File: src/rtl/gb_dma_pkg.sv
// Shared types and address constants for the OAM DMA controller.
package gb_dma_pkg;

  typedef enum logic [1:0] {
    IDLE  = 2'd0,
    DELAY = 2'd1,
    READ  = 2'd2,
    WRITE = 2'd3
  } dma_state_t;

  localparam logic [15:0] DMA_REG_ADDR = 16'hFF46;
  localparam logic [15:0] OAM_BASE     = 16'hFE00;
  localparam logic [15:0] HRAM_BASE    = 16'hFF80;
  localparam logic [15:0] HRAM_TOP     = 16'hFFFE;
  localparam logic [7:0]  ECHO_SUB     = 8'h20;

  // Pages E0-FF alias down into C0-DF (echo RAM).
  function automatic logic [7:0] src_eff(input logic [7:0] src);
    return (src >= 8'hE0) ? (src - ECHO_SUB) : src;
  endfunction

endpackage

File: src/rtl/hram_bank.sv
// 127-byte high RAM: synchronous write, asynchronous read.
module hram_bank #(
  parameter int DEPTH = 127
) (
  input  logic       clk,
  input  logic       we,
  input  logic [6:0] addr,
  input  logic [7:0] wdata,
  output logic [7:0] rdata
);

  logic [7:0] mem_q [DEPTH];

  always_ff @(posedge clk) begin
    if (we && (int'(addr) < DEPTH)) mem_q[addr] <= wdata;
  end

  assign rdata = (int'(addr) < DEPTH) ? mem_q[addr] : 8'h00;

endmodule

File: src/rtl/oam_dma_ctrl.sv
// OAM DMA controller: FF46 write copies DMA_LEN bytes from {src,00} to FE00.
// Optional HRAM at FF80-FFFE is built when GB_DMA_HRAM_EN is defined.
module oam_dma_ctrl
  import gb_dma_pkg::*;
#(
  parameter int DMA_LEN     = 160,
  parameter int START_DELAY = 1
) (
  input  logic        clk,
  input  logic        rst,
  input  logic [15:0] cpu_addr,
  input  logic [7:0]  cpu_wdata,
  input  logic        cpu_rd,
  input  logic        cpu_wr,
  output logic [7:0]  cpu_rdata,
  output logic [15:0] mem_addr,
  output logic [7:0]  mem_wdata,
  output logic        mem_rd,
  output logic        mem_wr,
  input  logic [7:0]  mem_rdata,
  output logic        dma_active
);

  localparam int          CW       = (START_DELAY > 1) ? $clog2(START_DELAY) : 1;
  localparam logic [CW-1:0] DLY_LOAD = CW'(START_DELAY - 1);
  localparam logic [7:0]  LAST_IDX = 8'(DMA_LEN - 1);

  dma_state_t    state_q;
  logic [7:0]    i_q;
  logic [7:0]    src_q;
  logic [7:0]    byte_q;
  logic [CW-1:0] cnt_q;
  logic          dma_active_q;

  logic reg_hit;
  logic trig;
  logic local_hit;

  assign reg_hit = (cpu_addr == DMA_REG_ADDR);
  assign trig    = cpu_wr && reg_hit;

`ifdef GB_DMA_HRAM_EN
  logic       hram_hit;
  logic [7:0] hram_rdata;

  assign hram_hit = (cpu_addr >= HRAM_BASE) && (cpu_addr <= HRAM_TOP);

  hram_bank #(.DEPTH(127)) u_hram (
    .clk   (clk),
    .we    (cpu_wr && hram_hit),
    .addr  (cpu_addr[6:0]),
    .wdata (cpu_wdata),
    .rdata (hram_rdata)
  );

  assign local_hit = reg_hit || hram_hit;
`else
  assign local_hit = reg_hit;
`endif

  always_ff @(posedge clk or posedge rst) begin
    if (rst) begin
      state_q      <= IDLE;
      i_q          <= 8'h00;
      src_q        <= 8'hFF;
      byte_q       <= 8'h00;
      cnt_q        <= '0;
      dma_active_q <= 1'b0;
    end else if (trig) begin
      src_q        <= cpu_wdata;
      i_q          <= 8'h00;
      cnt_q        <= DLY_LOAD;
      state_q      <= DELAY;
      dma_active_q <= 1'b1;
    end else begin
      case (state_q)
        IDLE: ;
        DELAY: begin
          if (cnt_q == '0) state_q <= READ;
          else             cnt_q   <= cnt_q - 1'b1;
        end
        READ: begin
          byte_q  <= mem_rdata;
          state_q <= WRITE;
        end
        WRITE: begin
          if (i_q == LAST_IDX) begin
            i_q          <= 8'h00;
            state_q      <= IDLE;
            dma_active_q <= 1'b0;
          end else begin
            i_q     <= i_q + 8'h01;
            state_q <= READ;
          end
        end
        default: state_q <= IDLE;
      endcase
    end
  end

  assign dma_active = dma_active_q;

  // A retrigger in the same cycle suppresses the DMA strobe so the aborted byte never lands.
  always_comb begin
    mem_addr  = 16'h0000;
    mem_wdata = 8'h00;
    mem_rd    = 1'b0;
    mem_wr    = 1'b0;
    if (!rst) begin
      case (state_q)
        IDLE: begin
          mem_addr  = cpu_addr;
          mem_wdata = cpu_wdata;
          mem_rd    = cpu_rd && !local_hit;
          mem_wr    = cpu_wr && !local_hit;
        end
        READ: begin
          mem_addr = {src_eff(src_q), i_q};
          mem_rd   = !trig;
        end
        WRITE: begin
          mem_addr  = OAM_BASE + {8'h00, i_q};
          mem_wdata = byte_q;
          mem_wr    = !trig;
        end
        default: ;
      endcase
    end
  end

  always_comb begin
    cpu_rdata = mem_rdata;
    if (reg_hit) cpu_rdata = src_q;
`ifdef GB_DMA_HRAM_EN
    else if (hram_hit) cpu_rdata = hram_rdata;
`endif
    else if (dma_active_q) cpu_rdata = 8'hFF;
  end

endmodule
File: config.mk
export PLATFORM = asap7
export DESIGN_NAME = oam_dma_ctrl
export DESIGN_NICKNAME = d
export VERILOG_FILES = /design/src/rtl/gb_dma_pkg.sv /design/src/rtl/hram_bank.sv /design/src/rtl/oam_dma_ctrl.sv
export SDC_FILE = /design/constraint.sdc
export NUM_CORES = 1
export LEC_CHECK = 0
export ABC_AREA = 1
export CORE_MARGIN = 2.5
export CORE_UTILIZATION = 50
export CORNER = BC
export CTS_CLUSTER_SIZE = 24
export DETAILED_ROUTE_END_ITERATION = 8
export DONT_BUFFER_PORTS = 1
export HOLD_SLACK_MARGIN = 2.0
export PLACE_DENSITY_LB_ADDON = 0.1
export SLEW_MARGIN = 40
export SYNTH_ARGS = -nofsm -noshare
export SYNTH_HDL_FRONTEND = slang
export SYNTH_SLANG_ARGS = --single-unit
File: constraint.sdc
# times in ps, capacitances in fF
create_clock -name clk -period 236 [get_ports clk]
set_input_delay 23.6 -clock clk [delete_from_list [all_inputs] [get_ports clk]]
set_output_delay 23.6 -clock clk [all_outputs]
set_load 2 [all_outputs]
# Yosys cells after proc, flatten, opt, wreduce, memory -nomap -nowiden

Index checks and enable logic that the tools add are counted.

Register bits after elaboration: 28
Word-level logic and storage cells: 55
Output and inout port bits: 35
Bits of input ports: 36

Bitwise operators: 1
$add $sub $neg: 4
Mux-type cells: 24
Reduce and logical (&&, ||, !) cells: 13
Order comparisons: 1
Equality and inequality tests: 6

Operators with widths:

| cell                                                                  | number |
|---|---|
| 8-bit two-way mux                                                     | 7 |
| 16-bit case mux with 3 select lines                                   | 1 |
| 16-bit equality test, second input constant                           | 1 |
| 16-bit two-way mux                                                    | 1 |
| 8-bit case mux with 2 select lines                                    | 1 |
| 10-bit by 9-bit adder with 11-bit output, first input constant        | 1 |
| 8-bit by 1-bit adder with 8-bit output, second input constant         | 1 |
| 8-bit equality test, second input constant                            | 1 |
| 8-bit >= comparator, second input constant                            | 1 |
| 1-bit two-way mux                                                     | 8 |
| 8-bit by 6-bit subtractor with 8-bit output, second input constant    | 1 |
| 2-bit two-way mux                                                     | 3 |
| 2-bit case mux with 3 select lines                                    | 1 |
| 2-bit AND reduction                                                   | 3 |
| 2-bit nonzero test                                                    | 3 |
| 2-bit equality test, second input constant                            | 2 |
| 1-bit case mux with 2 select lines                                    | 2 |
| 4-bit nonzero test                                                    | 1 |
| 1-bit logical AND                                                     | 3 |
| 3-bit inequality test, second input constant                          | 1 |
| 2-bit by 1-bit equality test with 1-bit output, second input constant | 1 |
| 1-bit logical NOT                                                     | 2 |
| 2-bit logical NOT                                                     | 1 |
| 1-bit inverter                                                        | 1 |
| 1-bit subtractor, second input constant                               | 1 |

# Depth between registers and ports, before layout

Gate-level depths: netlist (run 1).

Word-level depth: 5
Gate-level depth with buffers: 9
Depth with buffers taken out: 8

# Worst setup path before layout (run 1)

No wires, ideal clock.

Path type: reg-to-output
Start point: register state_q[1]
End point: output port mem_wdata[0]
Arrival: 166.8 ps
Required time: 212.4 ps
Slack: 45.6 ps
Cell stages (with the launch flop): 7
Buffers on the path: 1
Cells stage by stage: DFFASRHQNx1 INVx1 NAND2x1 INVx1 BUFx2 AO22x1 AND2x2

Word-level cells in the longest chain between the ends: 3
Elaborated cells on any way between the ends: 4
Classes of those cells: eq/ne: 1; mux: 2; reduce/logical: 1

RTL lines:

| what                                                     | line                | text |
|---|---|---|
| start, declared                                          | oam_dma_ctrl.sv:28  | `dma_state_t state_q;` |
| start signal, assigned                                   | oam_dma_ctrl.sv:63  | `state_q <= IDLE;` |
| start signal, assigned                                   | oam_dma_ctrl.sv:73  | `state_q <= DELAY;` |
| start signal, assigned                                   | oam_dma_ctrl.sv:79  | `if (cnt_q == '0) state_q <= READ;` |
| 2-bit equality test or 2-bit logical NOT (tied branches) | oam_dma_ctrl.sv:110 | `case (state_q)` |
| 8-bit case mux with 2 select lines *                     | oam_dma_ctrl.sv:110 |  |
| 8-bit two-way mux *                                      | oam_dma_ctrl.sv:109 | `if (!rst) begin` |
| end, declared                                            | oam_dma_ctrl.sv:17  | `output logic [7:0] mem_wdata,` |

Every way passes the cells marked *; elsewhere a longest branch is shown, timed or not.

# Final worst setup path (run 1)

Start point: register state_q[0]
End point: output port mem_wdata[4]

The elaborated chain is that of the path after synthesis.

==> results of run 1 <==
[sequential cells by signal, summed over array words and instances, names as in the netlist]
signal      count
dma_active      1
state_q         2
i_q             8
src_q           8
byte_q          8
[logic make-up after synthesis]
group	after synthesis	share of synthesized area, %
flops	27	32.8
simple gates	87	25.9
compound gates	85	30.5
other cells	1	0.140
buf+inv	57	10.1
xor+xnor	1	0.514
[Yosys cell counts]
master	n	area, sq um
NAND2x1	30	2.62
BUFx6f	2	0.292
DFFASRHQNx1	27	10.2
XOR2x2	1	0.160
NOR3x1	2	0.321
NAND3x1	1	0.160
OA211x2	5	0.583
OR3x1	1	0.0875
AOI211x1	1	0.175
AO22x1	17	2.23
OA21x2	11	1.12
OR4x1	1	0.102
OAI21x1	28	3.27
BUFx2	7	0.510
AOI21x1	4	0.467
INVx2	2	0.117
NOR2x1	19	1.66
TIEHIx1	1	0.0437
INVx1	45	1.97
AND3x1	6	0.525
OR2x2	1	0.0875
AND2x2	22	1.92
NAND2x2	3	0.437
NOR2x2	1	0.146
AO21x1	19	1.66
BUFx12f	1	0.262
[worst min-delay path, stage by stage]
cell and delay (ps):
BUFx2 10, INVx1 4, BUFx2 12, OAI21x1 6
[layout make-up]
cell class | count | area [sq um]
inverter | 47 | 2.11
fill | 367 | 22.7
clock buffer | 4 | 0.292
sequential | 27 | 10.2
timing repair buffer | 43 | 3.30
multi-input combinational | 173 | 17.7
tie | 27 | 1.18
tap | 56 | 1.63
[worst max-delay path by stage]
stage | startpoint | to | slack, ps | cells after the start
final | state_q[0] | mem_wdata[4] | 10 | 5
after CTS | state_q[0] | mem_addr[9] | 8 | 4
after detailed placement | state_q[0] | i_q[4] | 36 | 7
after floorplan | state_q[1] | mem_wdata[0] | 46 | 6
after global placement | state_q[0] | i_q[4] | 39 | 7
after global routing | state_q[0] | mem_wdata[7] | 3 | 5
[repair_timing]
| action | CTS | global route |
|---|---|---|
| cloned | 0 | 0 |
| hold buffers | 36 | 0 |
| pin swaps | 0 | 0 |
| endpoints found under the setup margin | 8 | 1 |
| resized for setup | 1 | 1 |
| endpoints found under the hold margin | 23 | 0 |
[layer usage]
layer	wire, um	track usage (%)	up-vias	part of all wire, %
M1	-	-	934	-
M2	267	12.0	1304	32
M3	358	11.0	196	43
M4	145	3.76	45	18
M5	55	2.20	2	6.7
M6	0	0	0	0
M7	0	0	-	0
[power breakdown]
part / internal, W / switching, W / leakage [nW]
sequential: 0.000159 / 0.0000161 / 3.24
combinational: 0.0000570 / 0.0000593 / 17.4
clock: 0.0000229 / 0.0000527 / 0.174
total: 0.000239 / 0.000128 / 20.8
[through the flow]
stage	setup WS, ps	util [%]
floorplan	45.6	-
finish	9.81	61.7
detailed placement	35.5	56.7
global route	2.70	61.7
CTS	7.85	61.6
global placement	38.8	56.7
==> reports/qor.csv, run 1 <==
stage,metric,value,unit
run_status,outcome,"complete, no violations",
yosys,Post-Synthesis Cell Area,31.2,sq um
cts,CTS root buf,BUFx2,
cts,Post-CTS Setup Inserts,0,
critical_path,"Arr. time, crit path",203,ps
floorplan,Die Width,12.9,um
timing,setup TNS,0,ps
cts,Sink Count,27,
routing,drt pass-1 iters,2,
routing,Post-Route WL,827,um
cts,htree depth,1,
floorplan,die footprint,166,sq um
placed_design,DP Wirelength,651,um
cts,clk slew on worst S/H paths,34,ps
global_routing,grt ovf,0,
critical_path,slowest stage cell on the critical path,DFFASRHQNx1,
critical_path,startpoint types,flop,
global_routing,largest net degree at the start of global routing,27,
timing,Final Max Slew Viols,0,
layout,# diodes,0,
layout,share of layout cells above drive strength 1,29.6,%
placed_design,port bufs,0,
power_and_ir_drop,maximum vdd ir drop,3.01,mV
min_path,worst hold-check path type,input pin to flop,
placed_design,DP Area,33.5,sq um
critical_path,Crit Path Class,flop to output port,
timing,Tmin final,226,ps
critical_path,kind of cell adding the most delay to the critical path,flip-flops,
cts,CTS tree,done,
floorplan,Initial Util,52.7,%
power_and_ir_drop,total design power,0.000367,W
placed_design,Placer Congestion,0.548,
flow_run,maximum capacitance violations,0,
layout,design area,36.5,sq um
global_routing,vias in the first global route,2202,
routing,via count,2481,
yosys,Synth Warn #,1,
cts,clock latency on the worst-skew pair,37,ps
yosys,Synth cell types,26,
global_routing,first-pass GRT wire length,1.23,mm
min_path,Worst Hold Depth,4,
critical_path,WP data required,212,ps
min_path,Hold Startpoint,mem_rdata[6],
floorplan,CORE AREA,59.2,sq um
floorplan,io pins,71,
power_and_ir_drop,Cell Pwr Density,10000,mW/mm^2
critical_path,worst reg2reg path startpoint,state_q[0],
timing,relative slew slack,65.8,%
timing,final hold vios,0,
critical_path,slowest cell delay on critical path,59,ps
timing,# setup viols final,0,
critical_path,crit-path cells,"INVx2, NAND2x1, INVx2, AO22x1, AND2x2",
layout,Layout area overhead,17.1,%
routing,Post-DRT Antenna Nets,0,
layout,most frequent cells in the layout,"INVx1 (43), BUFx2 (40), NAND2x1 (30)",
critical_path,critical path capture point type,output port,
routing,DRC viols,0,
placed_design,placed insts,337,
critical_path,reg2reg end,i_q[4],
critical_path,Critical Path Fanout Max,12,
yosys,register area share after synthesis,32.8,%
yosys,syn avg cell area,0.121,sq um
cts,CTS Buf Count,3,
cts,Clock Tree Buf Depth,2,
yosys,synthesized instance count,258,
layout,"most common cell after layout, fill and taps aside",INVx1,
timing,RSZ-0062 raised after global routing,false,
critical_path,reg2reg setup slack,40,ps
floorplan,FP Rows,28,
timing,worst slew pin tran,109,ps
routing,drt initial violations,43,
timing,Clock Skews,3.01,ps
critical_path,CP most frequent cell,INVx2,
routing,Avg WL per Cell,2.19,um
power_and_ir_drop,LEAKAGE,20.8,nW
min_path,hold worst-path end,byte_q[6],
critical_path,Register-to-Register Path Depth,7,
yosys,register bit total from synthesis,27,
floorplan,die height,12.9,um
global_routing,GRT Resource Usage Total,5.91,%
routing,drt via density,6.58,
timing,hold_ws,2.67,ps
layout,Non-Filler Instances,377,
timing,Final period util,95.8,%
timing,Max Freq,4420,MHz
critical_path,Crit path buffers/inverters,2,
layout,NumNets Final,358,
(Power assumes the default switching activity.)
==> inputs of run 2 (changes only) <==
--- a/config.mk
+++ b/config.mk
@@ -6,8 +6,8 @@
 export NUM_CORES = 1
 export LEC_CHECK = 0
 export ABC_AREA = 1
-export CORE_MARGIN = 2.5
-export CORE_UTILIZATION = 50
+export CORE_MARGIN = 1
+export CORE_UTILIZATION = 60
 export CORNER = BC
 export CTS_CLUSTER_SIZE = 24
 export DETAILED_ROUTE_END_ITERATION = 8
==> run 2 against run 1 <==
  * Fmax is 1.4% higher
  * Hold slack improved by 0.86 ps
  * Total power increased by 6.5%
  * Count of clock-buffer cells in the layout stayed put
  * Setup slack better by 3.1 ps
  * Via count decreased by 0.24%
  * Cell count did not move
  * Clock power rose by 32%
  * Wire length decreased by 14%
  * Sequential share of layout area is 0.32 points lower
  * Clock skew rose by 0.98 ps
  * Largest power group unchanged
==> reports/qor.csv, run 2 (synthesis gave the netlist of run 1 again) <==
stage,metric,value,unit
run_status,outcome,"complete, no violations",
layout,NumNets Final,362,
power_and_ir_drop,LEAKAGE,21.5,nW
critical_path,startpoint types,flop,
global_routing,first-pass GRT wire length,1.10,mm
cts,clock latency on the worst-skew pair,38,ps
layout,share of layout cells above drive strength 1,30.5,%
timing,RSZ-0062 raised after global routing,false,
global_routing,vias in the first global route,2247,
critical_path,Critical Path Fanout Max,9,
critical_path,WP data required,212,ps
floorplan,die footprint,84.8,sq um
global_routing,GRT Resource Usage Total,10.2,%
timing,setup TNS,0,ps
power_and_ir_drop,maximum vdd ir drop,3.21,mV
floorplan,CORE AREA,50.0,sq um
power_and_ir_drop,total design power,0.000390,W
layout,"most common cell after layout, fill and taps aside",INVx1,
cts,CTS root buf,BUFx2,
timing,Clock Skews,3.99,ps
timing,Final Max Slew Viols,0,
layout,Layout area overhead,18.4,%
routing,Post-DRT Antenna Nets,0,
min_path,Hold Startpoint,mem_rdata[4],
timing,Final period util,94.5,%
routing,drt via density,6.56,
routing,drt pass-1 iters,4,
floorplan,die height,9.21,um
cts,CTS Buf Count,3,
critical_path,reg2reg setup slack,51,ps
timing,Setup WS post-layout,12.9,ps
min_path,hold worst-path end,byte_q[4],
cts,htree depth,1,
routing,via count,2475,
layout,most frequent cells in the layout,"INVx1 (44), BUFx2 (40), NAND2x1 (29)",
timing,Tmin final,223,ps
min_path,Worst Hold Depth,4,
layout,Non-Filler Instances,377,
cts,Sink Count,27,
timing,# setup viols final,0,
flow_run,maximum capacitance violations,0,
placed_design,DP Worst Slack,34.0,ps
placed_design,port bufs,0,
cts,CTS tree,done,
timing,final hold vios,0,
layout,biggest regs,"byte_q: 8 flops, i_q: 8 flops, src_q: 8 flops",
floorplan,FP Rows,26,
timing,worst slew pin tran,70.2,ps
routing,drt initial violations,20,
critical_path,Register-to-Register Path Depth,6,
cts,Clock Tree Buf Depth,2,
cts,clk slew on worst S/H paths,35,ps
floorplan,Initial Util,62.3,%
routing,DRC viols,0,
placed_design,Placer Congestion,0.539,
critical_path,Crit Path Class,flop to output port,
power_and_ir_drop,Cell Pwr Density,10600,mW/mm^2
routing,Post-Route WL,711,um
critical_path,"Arr. time, crit path",199,ps
min_path,worst hold-check path type,input pin to flop,
timing,Max Freq,4480,MHz
floorplan,Die Width,9.21,um
placed_design,DP Wirelength,525,um
layout,final design utilization,73.8,%
global_routing,largest net degree at the start of global routing,27,
critical_path,reg2reg end,byte_q[7],
layout,Fill cells,278,
layout,# diodes,0,
global_routing,grt ovf,0,
routing,Avg WL per Cell,1.89,um
floorplan,io pins,71,
placed_design,placed insts,334,
critical_path,critical path capture point type,output port,
critical_path,worst reg2reg path startpoint,state_q[0],
timing,relative slew slack,78.1,%
## run 2: cell types whose count changed in the layout (fill, tap and decap cells not counted), sizes merged
cell	change
BUF	+4
## run 2: worst max-delay path: stages (launching register included)
cell and delay (ps):
DFFASRHQNx1 51, INVx2 16, NAND2x2 15, INVx2 13
BUFx3 21, AO22x1 22, AND2x2 17
## run 2: per-layer routing
metal	vias up	part of all wire [%]	track usage [%]	wire, um
M7	-	0	0	0
M1	942	-	-	-
M4	44	14	3.66	103
M5	0	6.8	4.72	48
M2	1289	34	23.1	242
M6	0	0	0	0
M3	200	45	18.7	317
## run 2: report_power, final
| group | leakage (nW) | internal (W) | switching, W | total [W] |
|---|---|---|---|---|
| clock network | 0.359 | 0.0000464 | 0.0000534 | 0.0000998 |
| logic | 17.9 | 0.0000568 | 0.0000589 | 0.000116 |
| registers | 3.24 | 0.000159 | 0.0000161 | 0.000175 |
## run 2: how the worst max path moves through the flow
stage                    to        from  depth (start not counted)  slack [ps]
2_1_floorplan  mem_wdata[0]  state_q[1]                          6          46
3_3_place_gp   mem_wdata[7]  state_q[0]                          6          36
5_1_grt              mem_wr  state_q[0]                          6           5
6_report       mem_wdata[7]  state_q[0]                          6          13
3_5_place_dp   mem_wdata[7]  state_q[0]                          6          34
4_1_cts        mem_wdata[7]  state_q[0]                          6         0.5
## run 2: through the flow
| stage | hold WS (ps) | cell area, sq um |
|---|---|---|
| after floorplan | 24.1 | 32.3 |
| after global placement | 24.6 | 33.5 |
| after detailed placement | 24.8 | 33.5 |
| after CTS | 2.49 | 36.7 |
| after global routing | 2.06 | 36.9 |
| final | 3.54 | 36.9 |
## run 2: layout make-up
type | instances | area, sq um | area share [%]
Clock buffer | 4 | 0.452 | 1.22
Tap cell | 52 | 1.52 | 4.11
Timing Repair Buffer | 47 | 3.63 | 9.83
Sequential cell | 27 | 10.2 | 27.7
Inverter | 47 | 2.10 | 5.69
Multi-Input combinational cell | 173 | 17.8 | 48.2
Tie cell | 27 | 1.18 | 3.20
## run 2: what timing repair did
item / CTS / global route
endpoints found under the hold margin: 23 / 2
pin swaps: 0 / 0
setup buffers: 2 / 0
hold buffers: 35 / 2
setup endpoints to repair: 5 / 5
resized for setup: 0 / 2
